[config.mk]
export PLATFORM = asap7
export DESIGN_NAME = fu_queue_wrap
export DESIGN_NICKNAME = d
export VERILOG_FILES = /design/src/rtl/fu_queue_wrap.sv
export SDC_FILE = /design/constraint.sdc
export NUM_CORES = 2
export LEC_CHECK = 0
export BUFFER_PORTS_ARGS = -buffer_cell BUFx2_ASAP7_75t_R
export CAP_MARGIN = 20
export CELL_PAD_IN_SITES_DETAIL_PLACEMENT = 1
export CELL_PAD_IN_SITES_GLOBAL_PLACEMENT = 1
export CORE_MARGIN = 1.2
export CORE_UTILIZATION = 49
export CORNER = BC
export CTS_CLUSTER_SIZE = 14
export DETAILED_ROUTE_END_ITERATION = 12
export GPL_TIMING_DRIVEN = 1
export PLACE_DENSITY = 0.86
export SETUP_SLACK_MARGIN = 10.0
export SYNTH_ARGS = -nofsm -noshare
export SYNTH_HDL_FRONTEND = slang
export SYNTH_SLANG_ARGS = --single-unit
[constraint.sdc]
# times in ps, capacitances in fF
create_clock -name clk -period 2670 [get_ports clk]
set_input_delay 801 -clock clk [delete_from_list [all_inputs] [get_ports clk]]
set_output_delay 801 -clock clk [all_outputs]
set_load 3 [all_outputs]
[src/rtl/fu_queue_wrap.sv]
// Functional-unit queue wrapper: collapsing age-ordered issue queue with
// operand wakeup, single-cycle integer execute and registered writeback.
module fu_queue_wrap #(
  parameter int INST_ID_BITS = 6,
  parameter int PRN_BITS     = 6,
  parameter int MAX_OPERANDS = 3,
  parameter int QUEUE_SIZE   = 4,
  parameter int FU_COUNT     = 4,
  parameter int FU_INDEX     = 0
) (
  input  logic                    clk,
  input  logic                    rst,
  input  logic                    inst_valid,
  output logic                    queue_ready,
  input  logic [INST_ID_BITS-1:0] inst_id,
  input  logic [31:0]             raw_instr,
  input  logic [63:0]             instr_pc,
  input  logic                    prn_input_valid  [MAX_OPERANDS],
  input  logic                    prn_input_ready  [MAX_OPERANDS],
  input  logic [PRN_BITS-1:0]     prn_input        [MAX_OPERANDS],
  input  logic                    prn_output_valid [MAX_OPERANDS],
  input  logic [PRN_BITS-1:0]     prn_output       [MAX_OPERANDS],
  input  logic                    set_prn_ready    [FU_COUNT-1][MAX_OPERANDS],
  input  logic [PRN_BITS-1:0]     set_prn          [FU_COUNT-1][MAX_OPERANDS],
  input  logic [63:0]             prf_op           [MAX_OPERANDS],
  output logic                    prf_read_enable  [MAX_OPERANDS],
  output logic [PRN_BITS-1:0]     prf_read_prn     [MAX_OPERANDS],
  output logic [63:0]             prf_write        [MAX_OPERANDS],
  output logic                    prf_write_enable [MAX_OPERANDS],
  output logic [PRN_BITS-1:0]     prf_write_prn    [MAX_OPERANDS],
  output logic [INST_ID_BITS-1:0] fu_out_inst_id,
  output logic                    fu_out_valid
);

  localparam int CW = $clog2(QUEUE_SIZE + 1);
  localparam int IW = (QUEUE_SIZE > 1) ? $clog2(QUEUE_SIZE) : 1;

  typedef struct packed {
    logic [INST_ID_BITS-1:0]               id;
    logic [31:0]                           instr;
    logic [63:0]                           pc;
    logic [MAX_OPERANDS-1:0]               src_valid;
    logic [MAX_OPERANDS-1:0]               src_ready;
    logic [MAX_OPERANDS-1:0][PRN_BITS-1:0] src_prn;
    logic                                  dst_valid;
    logic [PRN_BITS-1:0]                   dst_prn;
  } entry_t;

  entry_t                  q_r [QUEUE_SIZE];
  logic [QUEUE_SIZE-1:0]   vld_r;

  logic [CW-1:0]           count_s;
  logic [CW-1:0]           enq_pos_s;
  logic [QUEUE_SIZE-1:0]   elig_s;
  logic                    issue_s;
  logic [IW-1:0]           issue_idx_s;
  entry_t                  iss_s;
  entry_t                  new_s;
  entry_t                  ext_s [QUEUE_SIZE+1];
  logic [QUEUE_SIZE:0]     ext_v_s;
  entry_t                  nq_s [QUEUE_SIZE];
  logic [QUEUE_SIZE-1:0]   nv_s;
  logic [2**PRN_BITS-1:0]  wake_s;
  logic [63:0]             opa_s;
  logic [63:0]             opb_s;
  logic [63:0]             result_s;
  logic                    unused_s;

  // Occupancy, per-entry eligibility and oldest-eligible selection
  always_comb begin
    count_s     = '0;
    elig_s      = '0;
    issue_s     = 1'b0;
    issue_idx_s = '0;
    for (int i = 0; i < QUEUE_SIZE; i++) begin
      count_s   = count_s + CW'(vld_r[i]);
      elig_s[i] = vld_r[i] && ((q_r[i].src_valid & ~q_r[i].src_ready) == '0);
    end
    for (int i = 0; i < QUEUE_SIZE; i++) begin
      if (elig_s[i] && !issue_s) begin
        issue_s     = 1'b1;
        issue_idx_s = IW'(i);
      end else begin
        issue_idx_s = issue_idx_s;
      end
    end
    queue_ready = (count_s < CW'(QUEUE_SIZE));
    iss_s       = q_r[issue_idx_s];
  end

  // Register file read strobes for the issuing entry
  always_comb begin
    for (int j = 0; j < MAX_OPERANDS; j++) begin
      prf_read_enable[j] = issue_s & iss_s.src_valid[j];
      if (prf_read_enable[j]) begin
        prf_read_prn[j] = iss_s.src_prn[j];
      end else begin
        prf_read_prn[j] = '0;
      end
    end
  end

  // Integer execute on the issuing entry
  always_comb begin
    opa_s    = iss_s.src_valid[0] ? prf_op[0] : 64'd0;
    opb_s    = iss_s.src_valid[1] ? prf_op[1] : 64'd0;
    result_s = 64'd0;
    case (iss_s.instr[31:28])
      4'd0:    result_s = opa_s + opb_s;
      4'd1:    result_s = opa_s - opb_s;
      4'd2:    result_s = opa_s & opb_s;
      4'd3:    result_s = opa_s | opb_s;
      4'd4:    result_s = opa_s ^ opb_s;
      4'd5:    result_s = opa_s + {52'd0, iss_s.instr[21:10]};
      4'd6:    result_s = opa_s << opb_s[5:0];
      4'd7:    result_s = opa_s >> opb_s[5:0];
      4'd8:    result_s = iss_s.pc + {{43{iss_s.instr[20]}}, iss_s.instr[20:0]};
      default: result_s = 64'd0;
    endcase
    unused_s = ^{iss_s.instr[27:22], iss_s.src_ready, 1'(FU_INDEX)};
    for (int j = 2; j < MAX_OPERANDS; j++) begin
      unused_s = unused_s ^ (^prf_op[j]);
    end
    for (int j = 1; j < MAX_OPERANDS; j++) begin
      unused_s = unused_s ^ prn_output_valid[j] ^ (^prn_output[j]);
    end
  end

  // Wakeup vector, collapse-on-issue and enqueue placement
  always_comb begin
    wake_s = '0;
    for (int k = 0; k < FU_COUNT - 1; k++) begin
      for (int j = 0; j < MAX_OPERANDS; j++) begin
        wake_s[set_prn[k][j]] = wake_s[set_prn[k][j]] | set_prn_ready[k][j];
      end
    end
    for (int j = 0; j < MAX_OPERANDS; j++) begin
      wake_s[prf_write_prn[j]] = wake_s[prf_write_prn[j]] | prf_write_enable[j];
    end

    new_s           = '0;
    new_s.id        = inst_id;
    new_s.instr     = raw_instr;
    new_s.pc        = instr_pc;
    new_s.dst_valid = prn_output_valid[0];
    new_s.dst_prn   = prn_output[0];
    for (int j = 0; j < MAX_OPERANDS; j++) begin
      new_s.src_valid[j] = prn_input_valid[j];
      new_s.src_ready[j] = prn_input_ready[j];
      new_s.src_prn[j]   = prn_input[j];
    end

    for (int i = 0; i < QUEUE_SIZE; i++) begin
      ext_s[i]   = q_r[i];
      ext_v_s[i] = vld_r[i];
    end
    ext_s[QUEUE_SIZE]   = '0;
    ext_v_s[QUEUE_SIZE] = 1'b0;

    // the new entry lands behind the youngest survivor of this cycle's issue
    enq_pos_s = count_s - CW'(issue_s);
    for (int i = 0; i < QUEUE_SIZE; i++) begin
      if (issue_s && (IW'(i) >= issue_idx_s)) begin
        nq_s[i] = ext_s[i+1];
        nv_s[i] = ext_v_s[i+1];
      end else begin
        nq_s[i] = ext_s[i];
        nv_s[i] = ext_v_s[i];
      end
      if (inst_valid && queue_ready && (enq_pos_s == CW'(i))) begin
        nq_s[i] = new_s;
        nv_s[i] = 1'b1;
      end else begin
        nv_s[i] = nv_s[i];
      end
      for (int j = 0; j < MAX_OPERANDS; j++) begin
        nq_s[i].src_ready[j] = nq_s[i].src_ready[j] |
                               (nq_s[i].src_valid[j] & wake_s[nq_s[i].src_prn[j]]);
      end
    end
  end

  // Queue state and registered writeback/completion
  always_ff @(posedge clk or posedge rst) begin
    if (rst) begin
      vld_r          <= '0;
      fu_out_valid   <= 1'b0;
      fu_out_inst_id <= '0;
      for (int i = 0; i < QUEUE_SIZE; i++) begin
        q_r[i] <= '0;
      end
      for (int j = 0; j < MAX_OPERANDS; j++) begin
        prf_write[j]        <= 64'd0;
        prf_write_enable[j] <= 1'b0;
        prf_write_prn[j]    <= '0;
      end
    end else begin
      vld_r <= nv_s;
      for (int i = 0; i < QUEUE_SIZE; i++) begin
        q_r[i] <= nq_s[i];
      end
      for (int j = 1; j < MAX_OPERANDS; j++) begin
        prf_write[j]        <= 64'd0;
        prf_write_enable[j] <= 1'b0;
        prf_write_prn[j]    <= '0;
      end
      if (issue_s) begin
        prf_write[0]        <= result_s;
        prf_write_enable[0] <= iss_s.dst_valid;
        prf_write_prn[0]    <= iss_s.dst_prn;
        fu_out_valid        <= 1'b1;
        fu_out_inst_id      <= iss_s.id;
      end else begin
        prf_write[0]        <= 64'd0;
        prf_write_enable[0] <= 1'b0;
        prf_write_prn[0]    <= '0;
        fu_out_valid        <= 1'b0;
        fu_out_inst_id      <= '0;
      end
    end
  end

endmodule

[asap7_excerpts/config.mk]
# From asap7/config.mk (excerpt)
# The design's config.mk overrides what is set with ?=.
export DONT_USE_CELLS          = *x1p*_ASAP7* *xp*_ASAP7*
export DONT_USE_CELLS          += SDF* ICG*
export MIN_ROUTING_LAYER       ?= M2
export MIN_CLK_ROUTING_LAYER   ?= M4
export MAX_ROUTING_LAYER       ?= M7
[asap7_excerpts/tech.lef]
# From asap7/lef/asap7_tech_1x_201209.lef (excerpt)
LAYER M2
  TYPE ROUTING ;
  DIRECTION HORIZONTAL ;
  WIDTH 0.018 ;
  PITCH 0.045 0.036 ;
END M2
LAYER M3
  TYPE ROUTING ;
  DIRECTION VERTICAL ;
  PITCH 0.036 ;
  WIDTH 0.018 ;
END M3
LAYER M4
  TYPE ROUTING ;
  DIRECTION HORIZONTAL ;
  PITCH 0.048 ;
  WIDTH 0.024 ;
END M4
LAYER M5
  TYPE ROUTING ;
  DIRECTION VERTICAL ;
  PITCH 0.048 ;
  WIDTH 0.024 ;
END M5
LAYER M6
  TYPE ROUTING ;
  DIRECTION HORIZONTAL ;
  PITCH 0.064 ;
  WIDTH 0.032 ;
END M6
LAYER M7
  TYPE ROUTING ;
  DIRECTION VERTICAL ;
  PITCH 0.064 ;
  WIDTH 0.032 ;
  TYPE ROUTING ;
  DIRECTION VERTICAL ;
END M7
# From asap7/lef/asap7sc7p5t_28_R_1x_220121a.lef (excerpt)
SITE asap7sc7p5t
  CLASS CORE ;
  SIZE 0.054 BY 0.270 ;
END asap7sc7p5t
[asap7_excerpts/setRC.tcl]
# From asap7/setRC.tcl (excerpt)
# Resistance in kohm and capacitance in fF, per um of wire. Final timing uses extracted values instead.
set_layer_rc -layer M2 -resistance 4.62311E-02 -capacitance 1.84542E-01
set_layer_rc -layer M3 -resistance 3.63251E-02 -capacitance 1.53955E-01
set_layer_rc -layer M4 -resistance 2.03083E-02 -capacitance 1.89434E-01
set_layer_rc -layer M5 -resistance 1.93005E-02 -capacitance 1.71593E-01
set_layer_rc -layer M6 -resistance 1.18619E-02 -capacitance 1.76146E-01
set_layer_rc -layer M7 -resistance 1.25311E-02 -capacitance 1.47030E-01
set_wire_rc -signal -resistance 3.23151E-02 -capacitance 1.73323E-01
set_wire_rc -clock -resistance 5.13971E-02 -capacitance 1.44549E-01
[asap7_excerpts/cells.lib]
/* An excerpt, not the whole library; the values are those that the flow read. It holds, for a
   selection of cell families, the type with the most total area after synthesis. It also covers
   part of the worst setup path after layout. Some of that path's arcs have their delay table, with
   only the index points near the path's slews and loads. The other tables are samples, cut to their
   first index points. All files have the units and conditions of the first. Other cells, attributes
   and tables are omitted. */
/* asap7/lib/NLDM/asap7sc7p5t_AO_RVT_FF_nldm_211120.lib.gz */
library (asap7sc7p5t_AO_RVT_FF_nldm_211120) {
  delay_model : table_lookup;
  capacitive_load_unit (1,ff);
  leakage_power_unit : "1pW";
  time_unit : "1ps";
  voltage_unit : "1V";
  input_threshold_pct_fall : 50;
  input_threshold_pct_rise : 50;
  nom_temperature : 0;
  nom_voltage : 0.77;
  output_threshold_pct_fall : 50;
  output_threshold_pct_rise : 50;
  slew_lower_threshold_pct_fall : 10;
  slew_lower_threshold_pct_rise : 10;
  slew_upper_threshold_pct_fall : 90;
  slew_upper_threshold_pct_rise : 90;
  operating_conditions (PVT_0P77V_0C) {
    process : 1;
    temperature : 0;
    voltage : 0.77;
  }
  cell (AO21x1_ASAP7_75t_R) {
    area : 0.08748;
    leakage_power () {
      value : 82.0151;
    }
    pin (Y) {
      direction : output;
      function : "(A1 * A2) + (B)";
    }
    pin (A1) {
      direction : input;
      capacitance : 0.620008;
    }
    pin (A2) {
      direction : input;
      capacitance : 0.634173;
    }
    pin (B) {
      direction : input;
      capacitance : 0.634463;
    }
  }
}
/* asap7/lib/NLDM/asap7sc7p5t_INVBUF_RVT_FF_nldm_220122.lib.gz */
library (asap7sc7p5t_INVBUF_RVT_FF_nldm_211120) {
  lu_table_template (delay_template_7x7_x1) {
    variable_1 : input_net_transition;
    variable_2 : total_output_net_capacitance;
  }
  cell (BUFx2_ASAP7_75t_R) {
    area : 0.0729;
    leakage_power () {
      value : 86.9786;
    }
    pin (Y) {
      direction : output;
      function : "A";
    }
    pin (A) {
      direction : input;
      capacitance : 0.577042;
    }
  }
  cell (BUFx6f_ASAP7_75t_R) {
    area : 0.1458;
    pin (Y) {
      direction : output;
      function : "A";
      timing () {
        related_pin : "A";
        timing_sense : positive_unate;
        timing_type : combinational;
        cell_rise (delay_template_7x7_x1) {
          index_1 ("20, 40, 80");
          index_2 ("23.04, 46.08, 92.16");
          values ( \
            "25.3504, 35.7968, 56.5456", \
            "28.9429, 39.4394, 60.216", \
            "33.6601, 44.03, 64.9119" \
          );
        }
      }
    }
    pin (A) {
      direction : input;
      capacitance : 1.33316;
    }
  }
}
/* asap7/lib/NLDM/asap7sc7p5t_OA_RVT_FF_nldm_211120.lib.gz */
library (asap7sc7p5t_OA_RVT_FF_nldm_211120) {
  lu_table_template (delay_template_7x7_x1) {
    variable_1 : input_net_transition;
    variable_2 : total_output_net_capacitance;
  }
  cell (OA211x2_ASAP7_75t_R) {
    area : 0.11664;
    leakage_power () {
      value : 109.87;
    }
    pin (Y) {
      direction : output;
      function : "(A1 * B * C) + (A2 * B * C)";
    }
    pin (A1) {
      direction : input;
      capacitance : 0.541166;
    }
    pin (A2) {
      direction : input;
      capacitance : 0.570419;
    }
    pin (B) {
      direction : input;
      capacitance : 0.437017;
    }
    pin (C) {
      direction : input;
      capacitance : 0.447261;
    }
  }
  cell (OA21x2_ASAP7_75t_R) {
    area : 0.10206;
    pin (Y) {
      direction : output;
      function : "(A1 * B) + (A2 * B)";
      timing () {
        related_pin : "A1";
        timing_sense : positive_unate;
        timing_type : combinational;
        cell_fall (delay_template_7x7_x1) {
          index_1 ("5, 10, 20, 40");
          index_2 ("46.08, 92.16");
          values ( \
            "71.2803, 124.764", \
            "72.3642, 125.871", \
            "74.5127, 127.923", \
            "78.3427, 131.831" \
          );
        }
      }
    }
    pin (A1) {
      direction : input;
      capacitance : 0.618357;
    }
    pin (A2) {
      direction : input;
      capacitance : 0.64849;
    }
    pin (B) {
      direction : input;
      capacitance : 0.636321;
    }
  }
}
/* asap7/lib/NLDM/asap7sc7p5t_SIMPLE_RVT_FF_nldm_211120.lib.gz */
library (asap7sc7p5t_SIMPLE_RVT_FF_nldm_250407) {
  lu_table_template (delay_template_7x7) {
    variable_1 : input_net_transition;
    variable_2 : total_output_net_capacitance;
  }
  cell (AND2x2_ASAP7_75t_R) {
    area : 0.08748;
    pin (Y) {
      direction : output;
      function : "(A * B)";
      timing () {
        related_pin : "B";
        timing_sense : positive_unate;
        timing_type : combinational;
        cell_fall (delay_template_7x7) {
          index_1 ("10, 20, 40, 80, 160, 320");
          index_2 ("1.44, 2.88");
          values ( \
            "15.5715, 17.8149", \
            "18.7696, 20.9977", \
            "23.5796, 25.9486", \
            "30.38, 32.9329", \
            "40.1348, 43.0062", \
            "54.5025, 57.6843" \
          );
        }
      }
    }
    pin (A) {
      direction : input;
      capacitance : 0.565527;
    }
    pin (B) {
      direction : input;
      capacitance : 0.577011;
    }
  }
  cell (NAND2x1_ASAP7_75t_R) {
    area : 0.08748;
    cell_leakage_power : 73.0228;
    leakage_power () {
      value : 73.0228;
    }
    pin (Y) {
      direction : output;
      function : "(!A) + (!B)";
    }
    pin (A) {
      direction : input;
      capacitance : 1.07898;
    }
    pin (B) {
      direction : input;
      capacitance : 1.08055;
    }
  }
  cell (OR4x1_ASAP7_75t_R) {
    area : 0.10206;
    pin (Y) {
      direction : output;
      function : "(A) + (B) + (C) + (D)";
      timing () {
        related_pin : "D";
        timing_sense : positive_unate;
        timing_type : combinational;
        cell_fall (delay_template_7x7) {
          index_1 ("5, 10");
          index_2 ("0.72, 1.44");
          values ( \
            "25.4774, 28.3551", \
            "26.2724, 29.148" \
          );
        }
      }
    }
    pin (A) {
      direction : input;
      capacitance : 0.65693;
    }
    pin (B) {
      direction : input;
      capacitance : 0.613645;
    }
    pin (C) {
      direction : input;
      capacitance : 0.612334;
    }
    pin (D) {
      direction : input;
      capacitance : 0.630443;
    }
  }
}
/* asap7/lib/NLDM/asap7sc7p5t_SEQ_RVT_FF_nldm_220123.lib */
library (asap7sc7p5t_SEQ_RVT_FF_nldm_220123) {
  power_lut_template (passive_power_template_7x1) {
    variable_1 : input_transition_time;
  }
  cell (DFFASRHQNx1_ASAP7_75t_R) {
    area : 0.37908;
    leakage_power () {
      value : 190.671;
    }
    pin (QN) {
      direction : output;
      function : "IQN";
    }
    pin (CLK) {
      direction : input;
      capacitance : 0.503152;
      internal_power () {
        when : "(!D * !RESETN * !SETN * !QN)";
        rise_power (passive_power_template_7x1) {
          index_1 ("5, 10");
          values ( \
            "0.3345, 0.32966" \
          );
        }
      }
    }
    pin (D) {
      direction : input;
      capacitance : 0.623429;
    }
    pin (RESETN) {
      direction : input;
      capacitance : 0.802909;
    }
    pin (SETN) {
      direction : input;
      capacitance : 1.16446;
    }
    ff (IQN,IQNN) {
      clear : "!SETN";
      clocked_on : "CLK";
      next_state : "!D";
      preset : "!RESETN";
    }
  }
}
# Yosys cells after proc, flatten, opt, wreduce, memory -nomap -nowiden
# Memory sizes are Yosys's and may differ from the RTL's.
# Cells that the tools add are included.
dict set report op_classes {
  addsub 8
  order_cmp 37
  n_eq_ne 11
  n_shift 2
  mux 109
  n_bitwise 50
  reduce_logical 38
}
# op n
set op_table {}
lappend op_table {{133-bit 2-to-1 mux} 10}
lappend op_table {{64-bit bitwise mux} 9}
lappend op_table {{64-bit case mux with 9 select lines} 1}
lappend op_table {{133-bit binary-select mux with 2-bit select} 1}
lappend op_table {{64-bit 2-to-1 mux} 3}
lappend op_table {{6-bit by 7-bit < comparator with 1-bit output (second input constant)} 22}
lappend op_table {{64-bit adder} 2}
lappend op_table {{64-bit bitwise AND} 2}
lappend op_table {{1-bit binary-select mux with 6-bit select} 21}
lappend op_table {{64-bit by 12-bit adder with 64-bit output} 1}
lappend op_table {{64-bit bitwise OR} 1}
lappend op_table {{64-bit by 6-bit left shift with 64-bit output} 1}
lappend op_table {{64-bit by 6-bit >> shifter with 64-bit output} 1}
lappend op_table {{64-bit subtractor} 1}
lappend op_table {{64-bit bitwise XOR} 1}
lappend op_table {{1-bit demux with 6-bit select} 10}
lappend op_table {{6-bit by 1-bit greater-or-equal comparator with 1-bit output (second input constant)} 10}
lappend op_table {{1-bit 2-to-1 mux} 47}
lappend op_table {{6-bit 2-to-1 mux} 5}
lappend op_table {{1-bit logical AND} 25}
lappend op_table {{1-bit bitwise OR} 22}
lappend op_table {{4-bit by 3-bit == test with 1-bit output (second input constant)} 4}
lappend op_table {{1-bit bitwise AND} 15}
lappend op_table {{3-bit logical NOT} 5}
lappend op_table {{20 further kinds} 35}
dict set report word_totals {
  regBits 614
  mem_bits_ro 64
  in_bits 405
  out_inout_bits 242
  mem_count 1
}
# name words width rd rd_clocked_by_memory_dff wr line_no
set mem_list {}
lappend mem_list {{(no name shown)} 64 1 1 0 0 134} ;# wake_s[set_prn[k][j]] = wake_s[set_prn[k][j]] | set_prn_ready[k][j];

# Depth between registers and ports, before layout
dict set report logic_depth {
  word_depth 45
  mapped_depth 75
}

# Worst setup path after synthesis
# No wires, ideal clock.
dict set report synth_path {
  kind {input port to flip-flop}
  startpoint {input set_prn[52] (netlist bit)}
  endpoint {register q_r (netlist bit ext_s[557])}
  setup_ps 14.7
  t_arrival_ps 2157.0
  required_time_ps 2655.3
  path_slack_ps 498.3
  stages 60
  n_path_buf 13
  path_cell_list {BUFx3 -> OR3x1 -> BUFx3 -> OR4x1 -> AO22x1 -> OR5x1 -> AND2x2 -> OR4x1 -> OR2x2 -> BUFx3 -> AO21x1 -> OA31x2 -> OR4x1 -> OR2x2 -> BUFx4f -> AO221x1 -> AO221x1 -> AO22x1 -> [... 24 more ...] -> OA21x2 -> OR5x1 -> OA21x2 -> BUFx3 -> AO32x1 -> OR5x1 -> AO22x1 -> OR5x1 -> BUFx3 -> AND2x4 -> BUFx4f -> BUFx4f -> OA211x2 -> OR4x1 -> OA211x2 -> AOI211x1 -> AO31x2 -> AO31x2}
}
# item line_no
set synth_rtl {}
lappend synth_rtl {{start, declared} 24} ;# input logic [PRN_BITS-1:0] set_prn [FU_COUNT-1][MAX_OPERANDS],
lappend synth_rtl {{end signal, assigned by index} 200} ;# q_r[i] <= nq_s[i];
lappend synth_rtl {{end, declared} 49} ;# entry_t q_r [QUEUE_SIZE];

# Cells and area after synthesis, for the excerpt's cell types
# cell_type n total_area_um2
set synth_cell_usage {}
lappend synth_cell_usage {DFFASRHQNx1 590 223.657}
lappend synth_cell_usage {AO21x1 1600 139.968}
lappend synth_cell_usage {NAND2x1 1398 122.297}
lappend synth_cell_usage {OA211x2 1023 119.323}
lappend synth_cell_usage {BUFx2 1282 93.458}
lappend synth_cell_usage {OA21x2 846 86.343}
lappend synth_cell_usage {AND2x2 886 77.507}
lappend synth_cell_usage {OR4x1 170 17.350}
lappend synth_cell_usage {BUFx6f 2 0.292}
lappend synth_cell_usage {{other types (39)} 4329 441.410}
lappend synth_cell_usage {{all cells} 12126 1321.604}

# Worst setup path after layout, arc by arc
# With extracted wires. A load is pins plus wire; the timer also models wire resistance, so a delay can differ from the table's value at that load.
dict set report layout_launch {
  kind {input port to flip-flop}
  port_arrival_ps 801.0
}
# cell_type pins edge_in_out input_wire_delay_ps in_slew_ps fanout output_load_fF cell_delay_ps
set layout_arcs {}
lappend layout_arcs {BUFx2 {A -> Y} {rise -> rise} 0.1 0.2 9 7.00 18.2}
lappend layout_arcs {INVx1 {A -> Y} {rise -> fall} 2.4 26.3 6 4.43 19.6}
lappend layout_arcs {AND3x1 {B -> Y} {fall -> fall} 0.2 27.9 23 22.41 61.2}
lappend layout_arcs {AO22x1 {B2 -> Y} {fall -> fall} 11.6 128.5 1 0.72 38.8}
lappend layout_arcs {OR5x1 {E -> Y} {fall -> fall} 0.1 10.9 1 0.73 32.5}
lappend layout_arcs {AND2x2 {B -> Y} {fall -> fall} 0.1 11.2 1 0.73 14.8}
lappend layout_arcs {OR4x1 {B -> Y} {fall -> fall} 0.1 8.2 2 1.90 28.6}
lappend layout_arcs {OA21x2 {A1 -> Y} {fall -> fall} 0.3 16.5 64 52.11 65.4}
lappend layout_arcs {AND2x2 {B -> Y} {fall -> fall} 26.7 169.3 1 0.85 39.8}
lappend layout_arcs {AO21x1 {B -> Y} {fall -> fall} 0.1 10.6 2 2.84 21.8}
lappend layout_arcs {AO33x2 {B1 -> Y} {fall -> fall} 0.6 18.1 1 0.94 29.7}
lappend layout_arcs {OR5x1 {B -> Y} {fall -> fall} 0.1 14.1 1 0.80 29.7}
lappend layout_arcs {{[... 29 more ...]} n/a n/a n/a n/a n/a n/a n/a}
lappend layout_arcs {AND3x1 {A -> Y} {fall -> fall} 0.5 16.6 1 0.81 13.7}
lappend layout_arcs {OR4x1 {D -> Y} {fall -> fall} 0.1 9.4 1 1.13 27.7}
lappend layout_arcs {AO22x1 {B2 -> Y} {fall -> fall} 0.2 12.0 1 0.69 19.0}
lappend layout_arcs {OR5x1 {D -> Y} {fall -> fall} 0.1 9.1 4 5.21 46.6}
lappend layout_arcs {NAND2x2 {B -> Y} {fall -> rise} 0.7 35.8 13 15.38 33.5}
lappend layout_arcs {BUFx6f {A -> Y} {rise -> rise} 2.2 77.8 25 27.76 31.6}
lappend layout_arcs {AO21x1 {A1 -> Y} {rise -> rise} 8.8 44.1 12 16.43 54.7}
lappend layout_arcs {OA211x2 {A2 -> Y} {rise -> rise} 6.7 110.4 1 0.99 34.3}
lappend layout_arcs {OR3x1 {C -> Y} {rise -> rise} 0.1 11.1 1 0.96 13.4}
lappend layout_arcs {AO21x1 {A1 -> Y} {rise -> rise} 0.1 9.6 1 1.79 16.3}
lappend layout_arcs {AND5x1 {E -> Y} {rise -> rise} 0.4 14.1 1 0.63 30.1}
lappend layout_arcs {AO221x1 {A2 -> Y} {rise -> rise} 0.1 12.1 1 1.89 24.9}
dict set report layout_path_end {
  t_arrival_ps 2616.2
  required_time_ps 2721.9
  path_slack_ps 105.7
}

==> results by group <==
Routing
  – Final WL: 49,200 microns
  – Via density per instance: ~10
  – Vias after detailed routing: 128,000
  – DRT antenna net count: 0
  – Number of detailed-route iterations in the first pass: 5
  – DRT iter0 DRCs: 4,248
  – Wire length per cell: 3.87 microns
  – Drt drc: 0

Logic synthesis
  – Predominant post-synthesis flop cell: DFFASRHQNx1
  – Cell variety after synth: 48
  – Mapped Cells: 12,100
  – Largest cells by area after synthesis: DFFASRHQNx1, AO21x1, NAND2x1, OA211x2, BUFx2
  – Top cell type's share of synthesized area: 0.169
  – Yosys top cell by area: DFFASRHQNx1
  – Syn. warnings: 1
  – Mapped Area: 0.00132 sq mm
  – Ys async rst share: 1.00
  – Synthesized area per cell: 0.109 sq um
  – #FFs+latches synth: 590
  – Post-synthesis sequential area ratio: 0.169

Clocking
  – Hold_buf cts: 0
  – CTS tree: built
  – Post-CTS Setup Bufs: 0
  – Clk buf depth: 3
  – Worst skew pair latency: 76 ps
  – Root Buffer: BUFx16f
  – Clock Sink Count: 590
  – Clock-pin slew on the worst setup and hold paths: 11 ps
  – Post-cts resize count: 0
  – CTS Buf Count: 48
  – H-tree depth: 2

Global routing
  – Global-route wire length before repair: 69,300 microns
  – Total overflow reported by the global router: 0
  – GRT Util Overall: 0.187
  – Vias in the first global route: about 110k
  – Largest net degree at the start of global routing: 120

Placed design
  – IO buf count: 420
  – Dpl cell area: 0.00132 sq mm
  – GPL Wtd Cong: 0.703
  – Dpl hpwl: approximately 35,000 microns
  – Dpl cells: 12,700

STA
  – Worst rel slew slack: 0.0395
  – Slew Limit Fails: 0
  – Worst-Margin Slew: 307 ps
  – Final period util: 0.960
  – Max Fclk: 390 MHz
  – Sum of negative setup slack: 0 ps
  – RSZ-0062 raised after global routing: no
  – Final Hold Fails: 0
  – Final setup vio count: 0
  – Final Skew: 12.7 ps
  – Final worst path period need: approximately 2600 ps

Finish
  – Fill count: 19,500
  – Nets: 12,500
  – Diode count: 0
  – Area delta synth->final: 1.41%
  – Fraction of layout cells with a size suffix above 1: 0.359
  – Non-filler cells, final: 12,700
  – Final instance area: 0.00134 sq mm

Worst setup path
  – Crit path launch type: input pin
  – Crit Path Max Fanout: 64
  – Crit end category: flop
  – WS Path Type: input pin to flop
  – CP max-delay cell: OR4x1
  – Largest stage delay, worst path: 77 ps
  – Worst EP arrival: 2616 ps
  – Required time of the worst setup path: 2722 ps

Floorplanning
  – CORE AREA: 0.00267 sq mm
  – Cell Rows: 191
  – Die Span Y: approximately 54 microns
  – Die Wd: 54.3 microns
  – Die area: 0.00295 sq mm
  – I/O Pins: 647
  – Initial core utilization: 0.494

Min path
  – Worst hold path class: flop to flop

Flow run
  – Maxcap violations: 0

Run status
  – Status: complete, no violations
-- layout by cell type, fill, tap and decap left out, types with 64 or more instances in the layout --
cell         count
NOR2x1         232
OR2x2          319
BUFx2          420
AOI21x1        136
OA21x2         846
NAND2x1       1390
OA211x2       1023
AND4x1         179
AO33x2         140
MAJx2           71
INVx1          843
OAI21x1        171
TIEHIx1        590
XNOR2x2        173
OR3x1          345
AOI211x1       111
AO221x1        158
AO32x1         229
AO21x1        1597
AND3x1         687
BUFx3           88
AND2x2         884
DFFASRHQNx1    590
AO211x2         64
TIELOx1        142
OR4x1          170
-- worst max-delay path, delay by kind of cell --
family                 cells  cell delay [ps]
AO/OA/AOI/OAI             22              689
buffers and inverters      7              173
AND/OR/NAND/NOR           24              842
-- final cells by class --
class / instances / area, sq um / area share
Multi-Input combinational cell: 9369 / 965 / 0.720
Sequential cell: 590 / 224 / 0.167
Timing Repair Buffer: 544 / 44.3 / 0.0331
Inverter: 846 / 37.1 / 0.0277
Tie cell: 732 / 32.0 / 0.0239
Clock buffer: 49 / 20.6 / 0.0154
Tap cell: 575 / 16.8 / 0.0125
Clock inverter: 3 / 0.875 / 0.000653
-- Yosys cell counts, types with 2 or more instances --
cell type / instances
OR3x1: 345
BUFx2: 1282
AO32x1: 229
AO221x1: 158
MAJx2: 71
AO31x2: 27
OA33x2: 6
XNOR2x2: 173
AO22x1: 62
AO21x1: 1600
DFFASRHQNx1: 590
OR5x1: 60
OA22x2: 49
AOI221x1: 2
AOI21x1: 136
OA31x2: 30
FAx1: 4
NAND3x1: 13
OAI22x1: 8
XOR2x2: 44
OAI21x1: 171
OR2x2: 319
OA211x2: 1023
BUFx3: 31
NAND2x1: 1398
AO33x2: 140
BUFx6f: 2
AND2x2: 886
AND3x1: 689
NOR3x1: 11
AO211x2: 64
AND2x4: 3
AND4x1: 179
OA222x2: 57
OA21x2: 846
BUFx4f: 3
AO222x2: 5
OR4x1: 170
AOI211x1: 111
NOR2x1: 232
AND5x1: 31
AOI22x1: 16
INVx1: 845
-- layer usage --
metal | up-vias | routed length [microns] | share of wire | GRT usage
M7 | - | 53 | 0.0011 | 0.00169
M6 | 14 | 54 | 0.0011 | 0.000186
M5 | 54 | 2520 | 0.051 | 0.0556
M4 | 1738 | 8840 | 0.18 | 0.0700
M3 | 14300 | 23700 | 0.48 | 0.387
M2 | 69200 | 13900 | 0.28 | 0.397
M1 | 43100 | - | - | -
-- cells by family (layout without fill, tap and decap cells) --
kind of cell             after synthesis  count (layout)  share of synthesized area
AO/OA/AOI/OAI                       4741            4741                      0.401
XOR/XNOR                             217             217                     0.0263
adder cells (fa/ha/maj)               75              75                    0.00767
buffers and inverters               2165            1442                      0.101
flip-flops                           590             590                      0.169
other                                  2             732                  0.0000662
AND/OR/NAND/NOR                     4336            4336                      0.294
-- through the flow --
stage                     setup WS, ps   util  hold WS, ps
final                              106  0.501         55.1
after global routing               103  0.501         55.5
after CTS                          181  0.501         53.6
after detailed placement           104  0.493         52.5
after global placement             122  0.492         51.9
after floorplan                    498      -         45.8
-- state kept, by name (all words and copies together), names as in the netlist --
name,count
vld_r,4
prf_write,64
fu_out_inst_id,6
ext_s,508
prf_write_prn,6
prf_write_enable,1
fu_out_valid,1
-- final timing paths --
path                                  start              to  slack [ps]  cells after the start
min in group asynchronous               rst      ext_s[640]         753                      2
worst min-delay path               vld_r[3]        vld_r[3]          55                      1
max in group asynchronous               rst  prf_write[158]        1563                      5
worst min register to register     vld_r[3]        vld_r[3]          55                      1
worst max-delay path            set_prn[44]      ext_s[426]         106                     53
worst max register to register   ext_s[561]  prf_write[191]        1011                     57
Power is left out: the tool's default activity adds up to more than one toggle a clock period on the data nets, which glitch-free logic cannot reach.
